[src/rtl/mmio_uart_tx.sv]
// Memory-mapped UART transmitter on the dmem device bus.
// CPU stores push bytes into a FIFO; a serializer sends 8-bit frames on txd
// with optional parity and 1 or 2 stop bits. Status, control and a runtime
// baud divider are readable; a level interrupt flags "all sent".
module mmio_uart_tx #(
   parameter logic [31:0] BASE_ADDR  = 32'ha00003f8,
   parameter int          DEPTH_LOG2 = 4,
   parameter logic [15:0] CLK_DIV    = 16'd868,
   parameter int          PARITY     = 0,
   parameter int          STOP_BITS  = 1
) (
   input  logic        clock,
   input  logic        rst,
   input  logic [31:0] addr,
   input  logic [31:0] wdata,
   input  logic        we,
   output logic [31:0] rdata,
   output logic        txd,
   output logic        irq
);

   localparam int DEPTH = 1 << DEPTH_LOG2;
   localparam logic [31:0] STATUS_ADDR = BASE_ADDR + 32'd4;
   localparam logic [31:0] CTRL_ADDR   = BASE_ADDR + 32'd8;
   localparam logic [31:0] DIV_ADDR    = BASE_ADDR + 32'd12;
   localparam logic [DEPTH_LOG2:0] FULL_COUNT = {1'b1, {DEPTH_LOG2{1'b0}}};

   typedef enum logic [2:0] {IDLE, START, DATA, PAR, STOP} state_t;

   // FIFO storage and bookkeeping
   logic [7:0]            mem [DEPTH];
   logic [DEPTH_LOG2-1:0] wr_ptr, rd_ptr;
   logic [DEPTH_LOG2:0]   count;
   logic                  full, empty, push_req, push_ok, drop, pop;
   logic [7:0]            head;

   // Control/status registers
   logic        overflow, enable, irq_en;
   logic [15:0] div_reg;
   logic        sel_data, sel_status, sel_ctrl, sel_div;

   // Serializer state
   state_t      state, state_nx;
   logic [7:0]  shift, shift_nx;
   logic [2:0]  bit_idx, bit_idx_nx;
   logic        stop_idx, stop_idx_nx;
   logic        par_bit, par_bit_nx;
   logic [15:0] bit_div, bit_div_nx;
   logic [15:0] bit_cnt, bit_cnt_nx;
   logic        txd_nx, bit_done, launch;

   logic unused;
   assign unused = ^wdata[31:16];

   assign sel_data   = (addr == BASE_ADDR);
   assign sel_status = (addr == STATUS_ADDR);
   assign sel_ctrl   = (addr == CTRL_ADDR);
   assign sel_div    = (addr == DIV_ADDR);

   assign full     = (count == FULL_COUNT);
   assign empty    = (count == '0);
   assign head     = mem[rd_ptr];
   assign push_req = we && sel_data;
   // A pop in the same cycle frees a slot, so a full FIFO can still accept.
   assign push_ok  = push_req && (!full || pop);
   assign drop     = push_req && !push_ok;
   assign bit_done = (bit_cnt == 16'd0);

   // Next-state logic for the serializer; each bit lasts bit_div cycles
   always_comb begin
      // NOTE: every output gets a default first so no path leaves a latch.
      state_nx    = state;
      shift_nx    = shift;
      bit_idx_nx  = bit_idx;
      stop_idx_nx = stop_idx;
      par_bit_nx  = par_bit;
      bit_div_nx  = bit_div;
      bit_cnt_nx  = bit_cnt;
      txd_nx      = txd;
      launch      = 1'b0;
      if (state != IDLE)
         bit_cnt_nx = bit_done ? bit_div - 16'd1 : bit_cnt - 16'd1;
      case (state)
         IDLE: launch = enable && !empty;
         START: if (bit_done) begin
            state_nx   = DATA;
            bit_idx_nx = 3'd0;
            txd_nx     = shift[0];
         end
         DATA: if (bit_done) begin
            if (bit_idx == 3'd7) begin
               stop_idx_nx = 1'b0;
               if (PARITY != 0) begin
                  state_nx = PAR;
                  txd_nx   = par_bit;
               end else begin
                  state_nx = STOP;
                  txd_nx   = 1'b1;
               end
            end else begin
               bit_idx_nx = bit_idx + 3'd1;
               shift_nx   = shift >> 1;
               txd_nx     = shift[1];
            end
         end
         PAR: if (bit_done) begin
            state_nx = STOP;
            txd_nx   = 1'b1;
         end
         STOP: if (bit_done) begin
            if (STOP_BITS == 2 && !stop_idx) begin
               stop_idx_nx = 1'b1;
            end else if (enable && !empty) begin
               launch = 1'b1;
            end else begin
               state_nx = IDLE;
               txd_nx   = 1'b1;
            end
         end
         default: state_nx = IDLE;
      endcase
      // Starting a frame pops the head byte and freezes the divider for it.
      if (launch) begin
         state_nx   = START;
         shift_nx   = head;
         par_bit_nx = (PARITY == 2) ? ~(^head) : ^head;
         bit_div_nx = div_reg;
         bit_cnt_nx = div_reg - 16'd1;
         txd_nx     = 1'b0;
      end
   end

   assign pop = launch;

   // Serializer registers; reset aborts any frame and idles the line high
   always_ff @(posedge clock) begin
      // NOTE: sequential state uses non-blocking assignments only.
      if (rst) begin
         state    <= IDLE;
         shift    <= 8'd0;
         bit_idx  <= 3'd0;
         stop_idx <= 1'b0;
         par_bit  <= 1'b0;
         bit_div  <= 16'd1;
         bit_cnt  <= 16'd0;
         txd      <= 1'b1;
      end else begin
         state    <= state_nx;
         shift    <= shift_nx;
         bit_idx  <= bit_idx_nx;
         stop_idx <= stop_idx_nx;
         par_bit  <= par_bit_nx;
         bit_div  <= bit_div_nx;
         bit_cnt  <= bit_cnt_nx;
         txd      <= txd_nx;
      end
   end

   // FIFO data array
   always_ff @(posedge clock) begin
      // NOTE: the array is not reset; count and pointers define what is valid.
      if (push_ok) mem[wr_ptr] <= wdata[7:0];
   end

   // FIFO pointers and occupancy
   always_ff @(posedge clock) begin
      if (rst) begin
         wr_ptr <= '0;
         rd_ptr <= '0;
         count  <= '0;
      end else begin
         if (push_ok) wr_ptr <= wr_ptr + 1'b1;
         if (pop)     rd_ptr <= rd_ptr + 1'b1;
         case ({push_ok, pop})
            2'b10:   count <= count + 1'b1;
            2'b01:   count <= count - 1'b1;
            default: count <= count;
         endcase
      end
   end

   // Control registers, divider and sticky overflow
   always_ff @(posedge clock) begin
      if (rst) begin
         enable   <= 1'b1;
         irq_en   <= 1'b0;
         overflow <= 1'b0;
         div_reg  <= CLK_DIV;
      end else begin
         if (we && sel_ctrl) begin
            enable <= wdata[0];
            irq_en <= wdata[2];
         end
         if (we && sel_div)
            div_reg <= (wdata[15:0] == 16'd0) ? 16'd1 : wdata[15:0];
         // A drop in the same cycle as a clear wins: the flag ends set.
         if (drop)
            overflow <= 1'b1;
         else if (we && sel_ctrl && wdata[1])
            overflow <= 1'b0;
      end
   end

   // Transmit-done interrupt, one cycle behind its inputs
   always_ff @(posedge clock) begin
      if (rst) irq <= 1'b0;
      else     irq <= irq_en && empty && (state == IDLE);
   end

   // Combinational register read mux
   always_comb begin
      rdata = 32'd0;
      if (sel_status) begin
         rdata[0] = full;
         rdata[1] = empty;
         rdata[2] = (state != IDLE);
         rdata[3] = overflow;
         rdata[DEPTH_LOG2+8:8] = count;
      end else if (sel_ctrl) begin
         rdata = {29'd0, irq_en, 1'b0, enable};
      end else if (sel_div) begin
         rdata = {16'd0, div_reg};
      end
   end

endmodule

[config.mk]
export PLATFORM = ihp-sg13g2
export DESIGN_NAME = mmio_uart_tx
export DESIGN_NICKNAME = d
export VERILOG_FILES = /design/src/rtl/mmio_uart_tx.sv
export SDC_FILE = /design/constraint.sdc
export NUM_CORES = 1
export LEC_CHECK = 0
export BUFFER_PORTS_ARGS = -buffer_cell sg13g2_buf_2
export CORE_MARGIN = 18
export CORE_UTILIZATION = 64
export CTS_BUF_LIST = sg13g2_buf_16
export CTS_CLUSTER_DIAMETER = 120
export CTS_CLUSTER_SIZE = 5
export DETAILED_ROUTE_END_ITERATION = 8
export GPL_ROUTABILITY_DRIVEN = 1
export PLACE_DENSITY = 0.88
export SETUP_SLACK_MARGIN = 0.5
export SYNTH_ARGS = -nofsm -noshare
export SYNTH_HDL_FRONTEND = slang
export SYNTH_SLANG_ARGS = --single-unit
[constraint.sdc]
create_clock -name clock -period 3.5 [get_ports clock]
set_input_delay 0.525 -clock clock [delete_from_list [all_inputs] [get_ports clock]]
set_output_delay 0.525 -clock clock [all_outputs]
set_load 0.01 [all_outputs]
==> results of run 1 <==
[metrics by stage]
stage               hold WS [ps]  std cells  utilization [%]  worst slack [ps]
floorplan                    262       1174                -              1440
global placement             279       1209             72.0               939
detailed placement           283       1209             72.0               800
CTS                          294       1267             80.8               830
global route                 310       1267             80.8               589
finish                       298       1267             80.8               748
[logic make-up (layout without fill, tap and decap cells)]
kind of cell	Yosys count	after routing	synth area share, %
AO/OA/AOI/OAI	115	115	5.86
multiplexers	179	179	20.7
buffers and inverters	127	220	5.61
flip-flops	212	212	53.1
AND/OR/NAND/NOR	294	294	13.2
other	2	228	0.0742
XOR/XNOR	19	19	1.41
[cell usage in the layout (no fill, tap or decap), drive strengths merged]
cell    instances
and3            5
and2           29
buf           196
dfrbpq        212
nor2b          12
a21oi          62
or3             2
nor3           20
xnor2          10
nand3          30
or2             2
a21o            2
tielo          16
nor2           47
mux2          139
and4            3
mux4           40
xor2            9
tiehi         212
inv            24
a22oi          14
nor4           15
o21ai          26
nand4          16
nand2b         13
nand3b          2
a221oi         11
nand2          98
[final cells by class]
type                    instances  area (um2)
flip-flops and latches        212       10400
multi-input cells             607        8050
fillers                       954        5690
clock buffers                  57        2590
tie cells                     228        1650
repair buffers                139        1130
inverters                      23         125
clock inverters                 1        10.9
[routing by layer]
metal	wire length [um]	share of wire [%]	GRT usage (%)
Metal2	22500	57	33.8
Metal5	32	0.082	0
Metal4	2410	6.2	0.698
Metal3	14300	36	15.2
[tightest hold or removal path, stage by stage (launching register included)]
cell	delay, ps
dfrbpq_1	170
nand2_1	40
a21oi_1	50
[final timing paths]
kind / start / to / slack (ps) / cells past startpoint
max: bit_cnt[2]$_SDFFE_PP0P_ / mem[9][7]$_DFFE_PP_ / 750 / 10
min: bit_div[9]$_SDFFE_PP0P_ / bit_div[9]$_SDFFE_PP0P_ / 300 / 2
max reg2reg: bit_cnt[2]$_SDFFE_PP0P_ / mem[9][7]$_DFFE_PP_ / 750 / 10
min reg2reg: bit_div[9]$_SDFFE_PP0P_ / bit_div[9]$_SDFFE_PP0P_ / 300 / 2
[power by group]
part	total [mW]	internal (mW)	switching, mW
registers	3.68	3.56	0.125
logic	1.62	0.712	0.906
clock network	3.28	2.36	0.916
==> flow_metrics.tcl, run 1 <==
set metrics [dict create \
    yosysMostFrequentCell "dfrbpq_1" \
    io_pins 101 \
    report.final.slew_viol_count 0 \
    antenna_found_initial 0 \
    place_area_um2 21400 \
    cellLeakagePower_nw 558 \
    rows 45 \
    max-slew-margin-rel_pct 73.8 \
    core_um2 29600 \
    fp.dieH_um 211 \
    io_buffers 68 \
    fin_crit_sh_pct 78.6 \
    largest_reg_flops 128 \
    nets 1330 \
    cts_tree "built" \
    gp_congestion 0.465 \
    cp-end-kind "flip-flop" \
    routed_via_density 6.49 \
    cp.arrival_ps 2890 \
    finalSetupTns_ps 0 \
    synth_area_leaders "dfrbpq_1, mux2_1, mux4_1, nand2_1, a21oi_1" \
    synth_area_per_cell_um2 20.6 \
    cts_resized 0 \
    power_density_nw_per_um2 358 \
    clkTransAtPathRegs_ps 20 \
    power_mw 8.58 \
    tightest_slew_ps 656 \
    ys_top_cells_by_count "dfrbpq_1, mux2_1, nand2_1" \
    vias 8223 \
    drive_gt1_share_pct 10.8 \
    cp.required_ps 3640 \
    grt_usage_pct 11.9 \
    rsz0062_at_grt "no" \
    setup_viol 0 \
    hold_violations 0 \
    routed_wl_um 39200 \
    status "finished, final reports clean" \
    grt_pass1_vias 8289 \
    worst_clock_skew_ps 5.66 \
    ys.flop_type "dfrbpq_1" \
    holdBufCountCts 0 \
    cp_num_buf_inv 1 \
    start_kind "flip-flop" \
    worstSetupPathType "reg2reg" \
    drc 0 \
    htreeDepth 3 \
    syn_inst 948 \
    drv_cap 0 \
    largest-register "mem" \
    tapCellCount 0 \
    grt_pass1_wl_um 60900 \
    crit_slowest_cell "nor2b_1" \
    dieArea_um2 44400 \
    cts_setup_buffers 0 \
    fin_area_um2 23900 \
    cts_buffer_depth 3 \
    ys_seq_elements 212 \
    cts_num_sinks 212 \
    yosys.area.top_type "dfrbpq_1" \
    path_cells "nor4_2 -> nand4_1 -> buf_1 -> a221oi_1 -> nor2_1 -> nor2b_2 -> and2_1 -> nand2_1 -> nor2b_1 -> mux2_1" \
    ys_warn_count 1 \
    syn_area_um2 19600 \
    drv_fanout 0 \
    initialDrtViolationCount 646 \
    post-route-min-period_ps 2750 \
    fmax_ghz 0.363 \
    ir_drop_mv 3.74 \
    crit_family "simple AND/OR/NAND/NOR gates" \
    cts-root-buf "buf_16" \
    start_util_pct 66.0 \
    hold_path.class "reg2reg" \
    avgRoutedWirePerCell_um 31.0 \
    dp_hpwl_um 26800 \
    diodes 0 \
    die_w_um 211 \
    drt_pass1_iterations 5 \
    overflow 0 \
    numCtsBuffers 52 \
    ys_types 36 \
    areaGrowthSynthToFinish_pct 22.5 \
    synth_top_area_share_pct 53.1 \
    yosysSeqAreaShare_pct 53.1 \
    grt_max_degree 9 \
    path_max_fanout 8 \
    critical-path-max-stage-delay_ps 530 \
    clock_latency_ps 260 \
    drtAntennaViolNets 0 \
]
(Power assumes the default switching activity.)
==> run 2: changes to the inputs <==
- CORE_UTILIZATION: 64 -> 54
- PLACE_DENSITY: 0.88 -> 0.79
- clock period: 3.5 -> 2.5 ns (I/O delays scaled with it)
==> run 2 against run 1 <==
  * Die area grew 15%
  * First-iteration DRC count down 34%
  * Fmax increased by 33%
  * Sequential share of layout area fell by 1.3 points
  * Global-route usage shrank 2.9 points
  * Sequential power is 41% higher
  * Largest power group unchanged
  * Highest routed layer is now Metal4
==> flow_metrics.tcl, run 2 (synthesis results as in run 1) <==
set metrics [dict create \
    status "finished, final reports clean" \
    die_w_um 226 \
    drc 0 \
    fillers 1521 \
    tightest_slew_ps 411 \
    cp.arrival_ps 2210 \
    finalSetupTns_ps 0 \
    path_max_fanout 5 \
    pre_cts_ws_ps 210 \
    worstSetupPathType "reg2reg" \
    setup_slack_ps 427 \
    wl_metal4_um 1390 \
    final_core_util_pct 69.1 \
    setup_viol 0 \
    largest-register "mem" \
    max-slew-margin-rel_pct 83.6 \
    initialDrtViolationCount 429 \
    cts-root-buf "buf_16" \
    fin_crit_sh_pct 82.9 \
    clkTransAtPathRegs_ps 20 \
    final_cell_mix "tiehi, dfrbpq_1, mux2_1" \
    grt_usage_pct 8.96 \
    io_buffers 68 \
    rows 50 \
    drv_cap 0 \
    fp.dieH_um 226 \
    ir_drop_mv 22.3 \
    htreeDepth 3 \
    nets 1382 \
    start_util_pct 54.6 \
    hold_path.class "reg2reg" \
    wl_metal3_um 13600 \
    clock_latency_ps 260 \
    grt_max_degree 9 \
    fin_area_um2 24800 \
    power_density_nw_per_um2 498 \
    drt_pass1_iterations 4 \
    areaGrowthSynthToFinish_pct 26.7 \
    core_um2 35800 \
    wl_metal2_um 20900 \
    diodes 0 \
    cp-end-kind "flip-flop" \
    tapCellCount 0 \
    start_kind "flip-flop" \
    largest_reg_flops 128 \
    post-route-min-period_ps 2070 \
    report.final.slew_viol_count 0 \
    cellLeakagePower_nw 886 \
    top_layer "Metal4" \
    rsz0062_at_grt "yes" \
    numCtsBuffers 52 \
    antenna_found_initial 0 \
    avgRoutedWirePerCell_um 27.2 \
    fmax_ghz 0.482 \
    dieArea_um2 51200 \
    cts_num_sinks 212 \
    worst_clock_skew_ps 7.39 \
    gp_congestion 0.472 \
    io_pins 101 \
    routed_wl_um 35900 \
    vias 7890 \
    cp.required_ps 2640 \
    routed_via_density 5.98 \
    grt_pass1_vias 7996 \
    grt_pass1_wl_um 54300 \
    cts_tree "built" \
    hold_violations 0 \
    overflow 0 \
    place_area_um2 21500 \
    mostFrequentLayoutCell "tiehi" \
    dp_hpwl_um 26000 \
    drtAntennaViolNets 0 \
    drv_fanout 0 \
    drive_gt1_share_pct 16.5 \
    cts_buffer_depth 3 \
]
==> run 2: cell types whose count changed in the layout (fill, tap and decap cells not counted), sizes merged <==
cell  previous run  this run
buf            196       248
==> run 2: timing repair <==
item                       CTS  global route
hold buffers                 0             0
resized for setup           24            63
setup buffers               12            24
pin swaps                   10            21
hold endpoints to repair     0             0
setup endpoints to repair  154           161
==> run 2: final timing paths <==
path	start	to	slack (ps)	cells after the start
max reg2reg	bit_cnt[10]$_SDFFE_PP0P_	bit_cnt[15]$_SDFFE_PP0P_	430	13
min	mem[15][0]$_DFFE_PP_	mem[15][0]$_DFFE_PP_	290	2
max	bit_cnt[10]$_SDFFE_PP0P_	bit_cnt[15]$_SDFFE_PP0P_	430	13
min reg2reg	mem[15][0]$_DFFE_PP_	mem[15][0]$_DFFE_PP_	290	2
==> run 2: power breakdown <==
group	total (mW)	internal, mW	switching (mW)
Clock	4.57	3.31	1.26
Sequential	5.18	5.00	0.178
Combinational	2.60	1.26	1.34
Total	12.3	9.57	2.78
==> run 2: critical path: stages (launching register included) <==
cell and delay [ps]:
dfrbpq_2 180, nor4_2 200, nand4_1 170, buf_2 120, a221oi_1 170, buf_2 150, buf_8 80, nand2b_1 80
nand4_1 160, nor3_2 110, buf_2 130, nand4_1 180, xor2_1 150, a21oi_2 70
==> run 2: area by class of cell <==
| type | instances | area (um2) | area share (%) |
|---|---|---|---|
| sequential | 212 | 10400 | 42.0 |
| multi-input combinational | 607 | 8180 | 33.0 |
| clock buffer | 57 | 2590 | 10.4 |
| timing repair buffer | 191 | 1800 | 7.28 |
| tie | 228 | 1650 | 6.68 |
| inverter | 23 | 125 | 0.506 |
| clock inverter | 1 | 10.9 | 0.0440 |
==> run 2: routing by layer <==
metal / up-vias / global-route usage (%)
Metal2: 3594 / 24.3
Metal3: 238 / 12.8
Metal1: 4058 / -
Metal5: - / 0
Metal4: 0 / 0.0943
==> run 2: through the flow <==
stage	instances	power, mW	hold WS [ps]
after floorplan	1174	7.11	262
after global routing	1319	12.7	285
after detailed placement	1225	7.41	289
final	1319	12.3	293
after global placement	1225	7.35	276
after CTS	1295	12.2	272
==> run 3: changes to the inputs <==
- clock period: 2.5 -> 1.9 ns (I/O delays scaled with it)
==> run 3 against run 2 <==
  * The run now ends with setup timing unresolved
  * Setup slack worse by 630 ps
  * Largest power group unchanged
  * Critical path depth up 2
  * Hold slack worse by 82 ps
  * Critical endpoint is now bit_cnt[6]$_SDFFE_PP0P_
  * Die area unchanged
  * Cell area up 8.4%
  * Wire length up 25%
==> flow_metrics.tcl, run 3 (synthesis results as in run 1) <==
set metrics [dict create \
    status "complete, but fails checks" \
    violations "setup timing" \
    cp-end-kind "flip-flop" \
    report.final.slew_viol_count 0 \
    dieArea_um2 51200 \
    wl_metal4_um 3560 \
    hold_depth 3 \
    grt_max_degree 9 \
    crit_slowest_cell "nor4_2" \
    largest-register "mem" \
    r2r_start "bit_cnt[5]$_SDFFE_PP0P_" \
    clock_latency_ps 270 \
    io_pins 101 \
    holdBufCountCts 0 \
    numCtsBuffers 52 \
    wl_metal2_um 25300 \
    wl_metal3_um 16200 \
    mostFrequentLayoutCell "tiehi" \
    post-route-min-period_ps 2100 \
    power_frac_clock_pct 33.6 \
    avgRoutedWirePerCell_um 31.1 \
    routed_wl_um 45100 \
    areaGrowthSynthToFinish_pct 37.3 \
    dp_hpwl_um 27700 \
    tapCellCount 0 \
    cellLeakagePower_nw 821 \
    nets 1504 \
    power_mw 18.1 \
    max-slew-margin-rel_pct 85.7 \
    critical-path-max-stage-delay_ps 200 \
    power_frac_seq_pct 37.3 \
    hold_violations 0 \
    grt_pass1_vias 8890 \
    io_buffers 68 \
    worstSetupPathType "reg2reg" \
    drive_gt1_share_pct 23.9 \
    routed_via_density 6.16 \
    clkTransAtPathRegs_ps 20 \
    p_int_mw 13.7 \
    cts_tree "built" \
    cp_common_cell "buf_2" \
    hold_path_end "div_reg[11]$_SDFFE_PP0P_" \
    drv_fanout 0 \
    setup_slack_ps -199 \
    vias 8930 \
    drv_cap 0 \
    start_util_pct 54.6 \
    tightest_slew_ps 358 \
    setup_viol 140 \
    rsz0062_at_grt "yes" \
    r2r_setup_slack_ps -200 \
    antenna_found_initial 0 \
    ir_drop_mv 14.4 \
    core_um2 35800 \
    worst_r2r_path_depth 15 \
    fmax_ghz 0.476 \
    cp.required_ps 2030 \
    worst_clock_skew_ps 8.31 \
    diodes 0 \
    gp_congestion 0.471 \
    htreeDepth 3 \
    swShare_pct 24.5 \
    start_kind "flip-flop" \
    largest_reg_flops 128 \
    path_max_fanout 7 \
    rows 50 \
    final_cell_mix "tiehi, dfrbpq_1, buf_1" \
    die_w_um 226 \
    p_switching_mw 4.42 \
    hold_path.class "in2reg" \
    grt_usage_pct 10.7 \
    cts_num_sinks 212 \
    grt_pass1_wl_um 64200 \
    drc 0 \
    fin_crit_sh_pct 110 \
    drt_pass1_iterations 5 \
    comb_power_share_pct 29.0 \
    path_cells "nor4_2 -> nand4_1 -> buf_2 -> a221oi_1 -> buf_2 -> buf_8 -> a22oi_1 -> nand4_1 -> buf_4 -> nor3_2 -> buf_8 -> buf_1 -> buf_2 -> xor2_1 -> o21ai_1" \
    initialDrtViolationCount 681 \
    r2r_end "bit_cnt[6]$_SDFFE_PP0P_" \
    overflow 0 \
    final_core_util_pct 74.9 \
    cts-root-buf "buf_16" \
    fp.dieH_um 226 \
    cts_buffer_depth 3 \
    drtAntennaViolNets 0 \
    cp.arrival_ps 2230 \
    min-delay-start "wdata[11]" \
    power_density_nw_per_um2 673 \
]
==> run 3: cell types whose count changed in the layout (fill, tap and decap cells not counted), sizes merged <==
cell / before / now
buf: 248 / 370
inv: 24 / 32
==> run 3: final cells by class <==
cell class / instances / area (um2)
flip-flops and latches: 212 / 10400
clock buffers: 57 / 2590
tie cells: 228 / 1650
fillers: 1270 / 8990
repair buffers: 313 / 3460
multi-input cells: 607 / 8570
clock inverters: 9 / 54.4
inverters: 23 / 129
==> run 3: layer usage <==
| layer | share of wire, % | vias up | global-route usage (%) |
|---|---|---|---|
| Metal5 | 0.058 | - | 0 |
| Metal4 | 7.9 | 4 | 0.866 |
| Metal1 | - | 4319 | - |
| Metal3 | 36 | 450 | 14.4 |
| Metal2 | 56 | 4157 | 29.5 |
==> run 3: worst max-delay path by stage <==
stage	start	end	slack, ps
2_1_floorplan	bit_cnt[5]$_SDFFE_PP0P_	bit_cnt[15]$_SDFFE_PP0P_	50
6_report	bit_cnt[5]$_SDFFE_PP0P_	bit_cnt[6]$_SDFFE_PP0P_	-200
5_1_grt	bit_cnt[0]$_SDFFE_PP0P_	bit_cnt[15]$_SDFFE_PP0P_	-310
3_3_place_gp	bit_cnt[2]$_SDFFE_PP0P_	bit_cnt[15]$_SDFFE_PP0P_	-60
4_1_cts	bit_cnt[3]$_SDFFE_PP0P_	mem[6][3]$_DFFE_PP_	-50
3_5_place_dp	bit_cnt[5]$_SDFFE_PP0P_	bit_cnt[8]$_SDFFE_PP0P_	-90
==> run 3: metrics by stage <==
step | std cells | area [um2] | setup WS, ps | TNS, ps | hold WS, ps
finish | 1449 | 26800 | -199 | -11220 | 212
global route | 1449 | 26800 | -311 | -30900 | 188
CTS | 1416 | 25900 | -49.1 | -1420 | 183
detailed placement | 1300 | 22400 | -93.6 | -2850 | 286
global placement | 1300 | 22400 | -57.0 | -460 | 281
floorplan | 1174 | 21500 | 48.3 | 0 | 262
==> run 3: repair_timing <==
item	CTS	global route
cloned	0	0
setup buffers	50	33
endpoints found under the setup margin	225	227
pin swaps	28	59
gates resized for setup	87	107
==> run 3: power by group through the flow <==
stage	Combinational, mW	Sequential, mW	Clock, mW
after floorplan	2.82	6.72	0
after global placement	3.30	6.76	0
after detailed placement	3.37	6.77	0
after CTS	3.93	6.73	6.05
after global routing	5.57	6.77	6.26
final	5.25	6.75	6.08
==> run 3: critical path, delay by kind of cell (launching register included) <==
kind / cells / cell delay, ps
simple gates: 4 / 510
flops: 1 / 180
buf+inv: 7 / 770
xor+xnor: 1 / 110
compound gates: 3 / 410
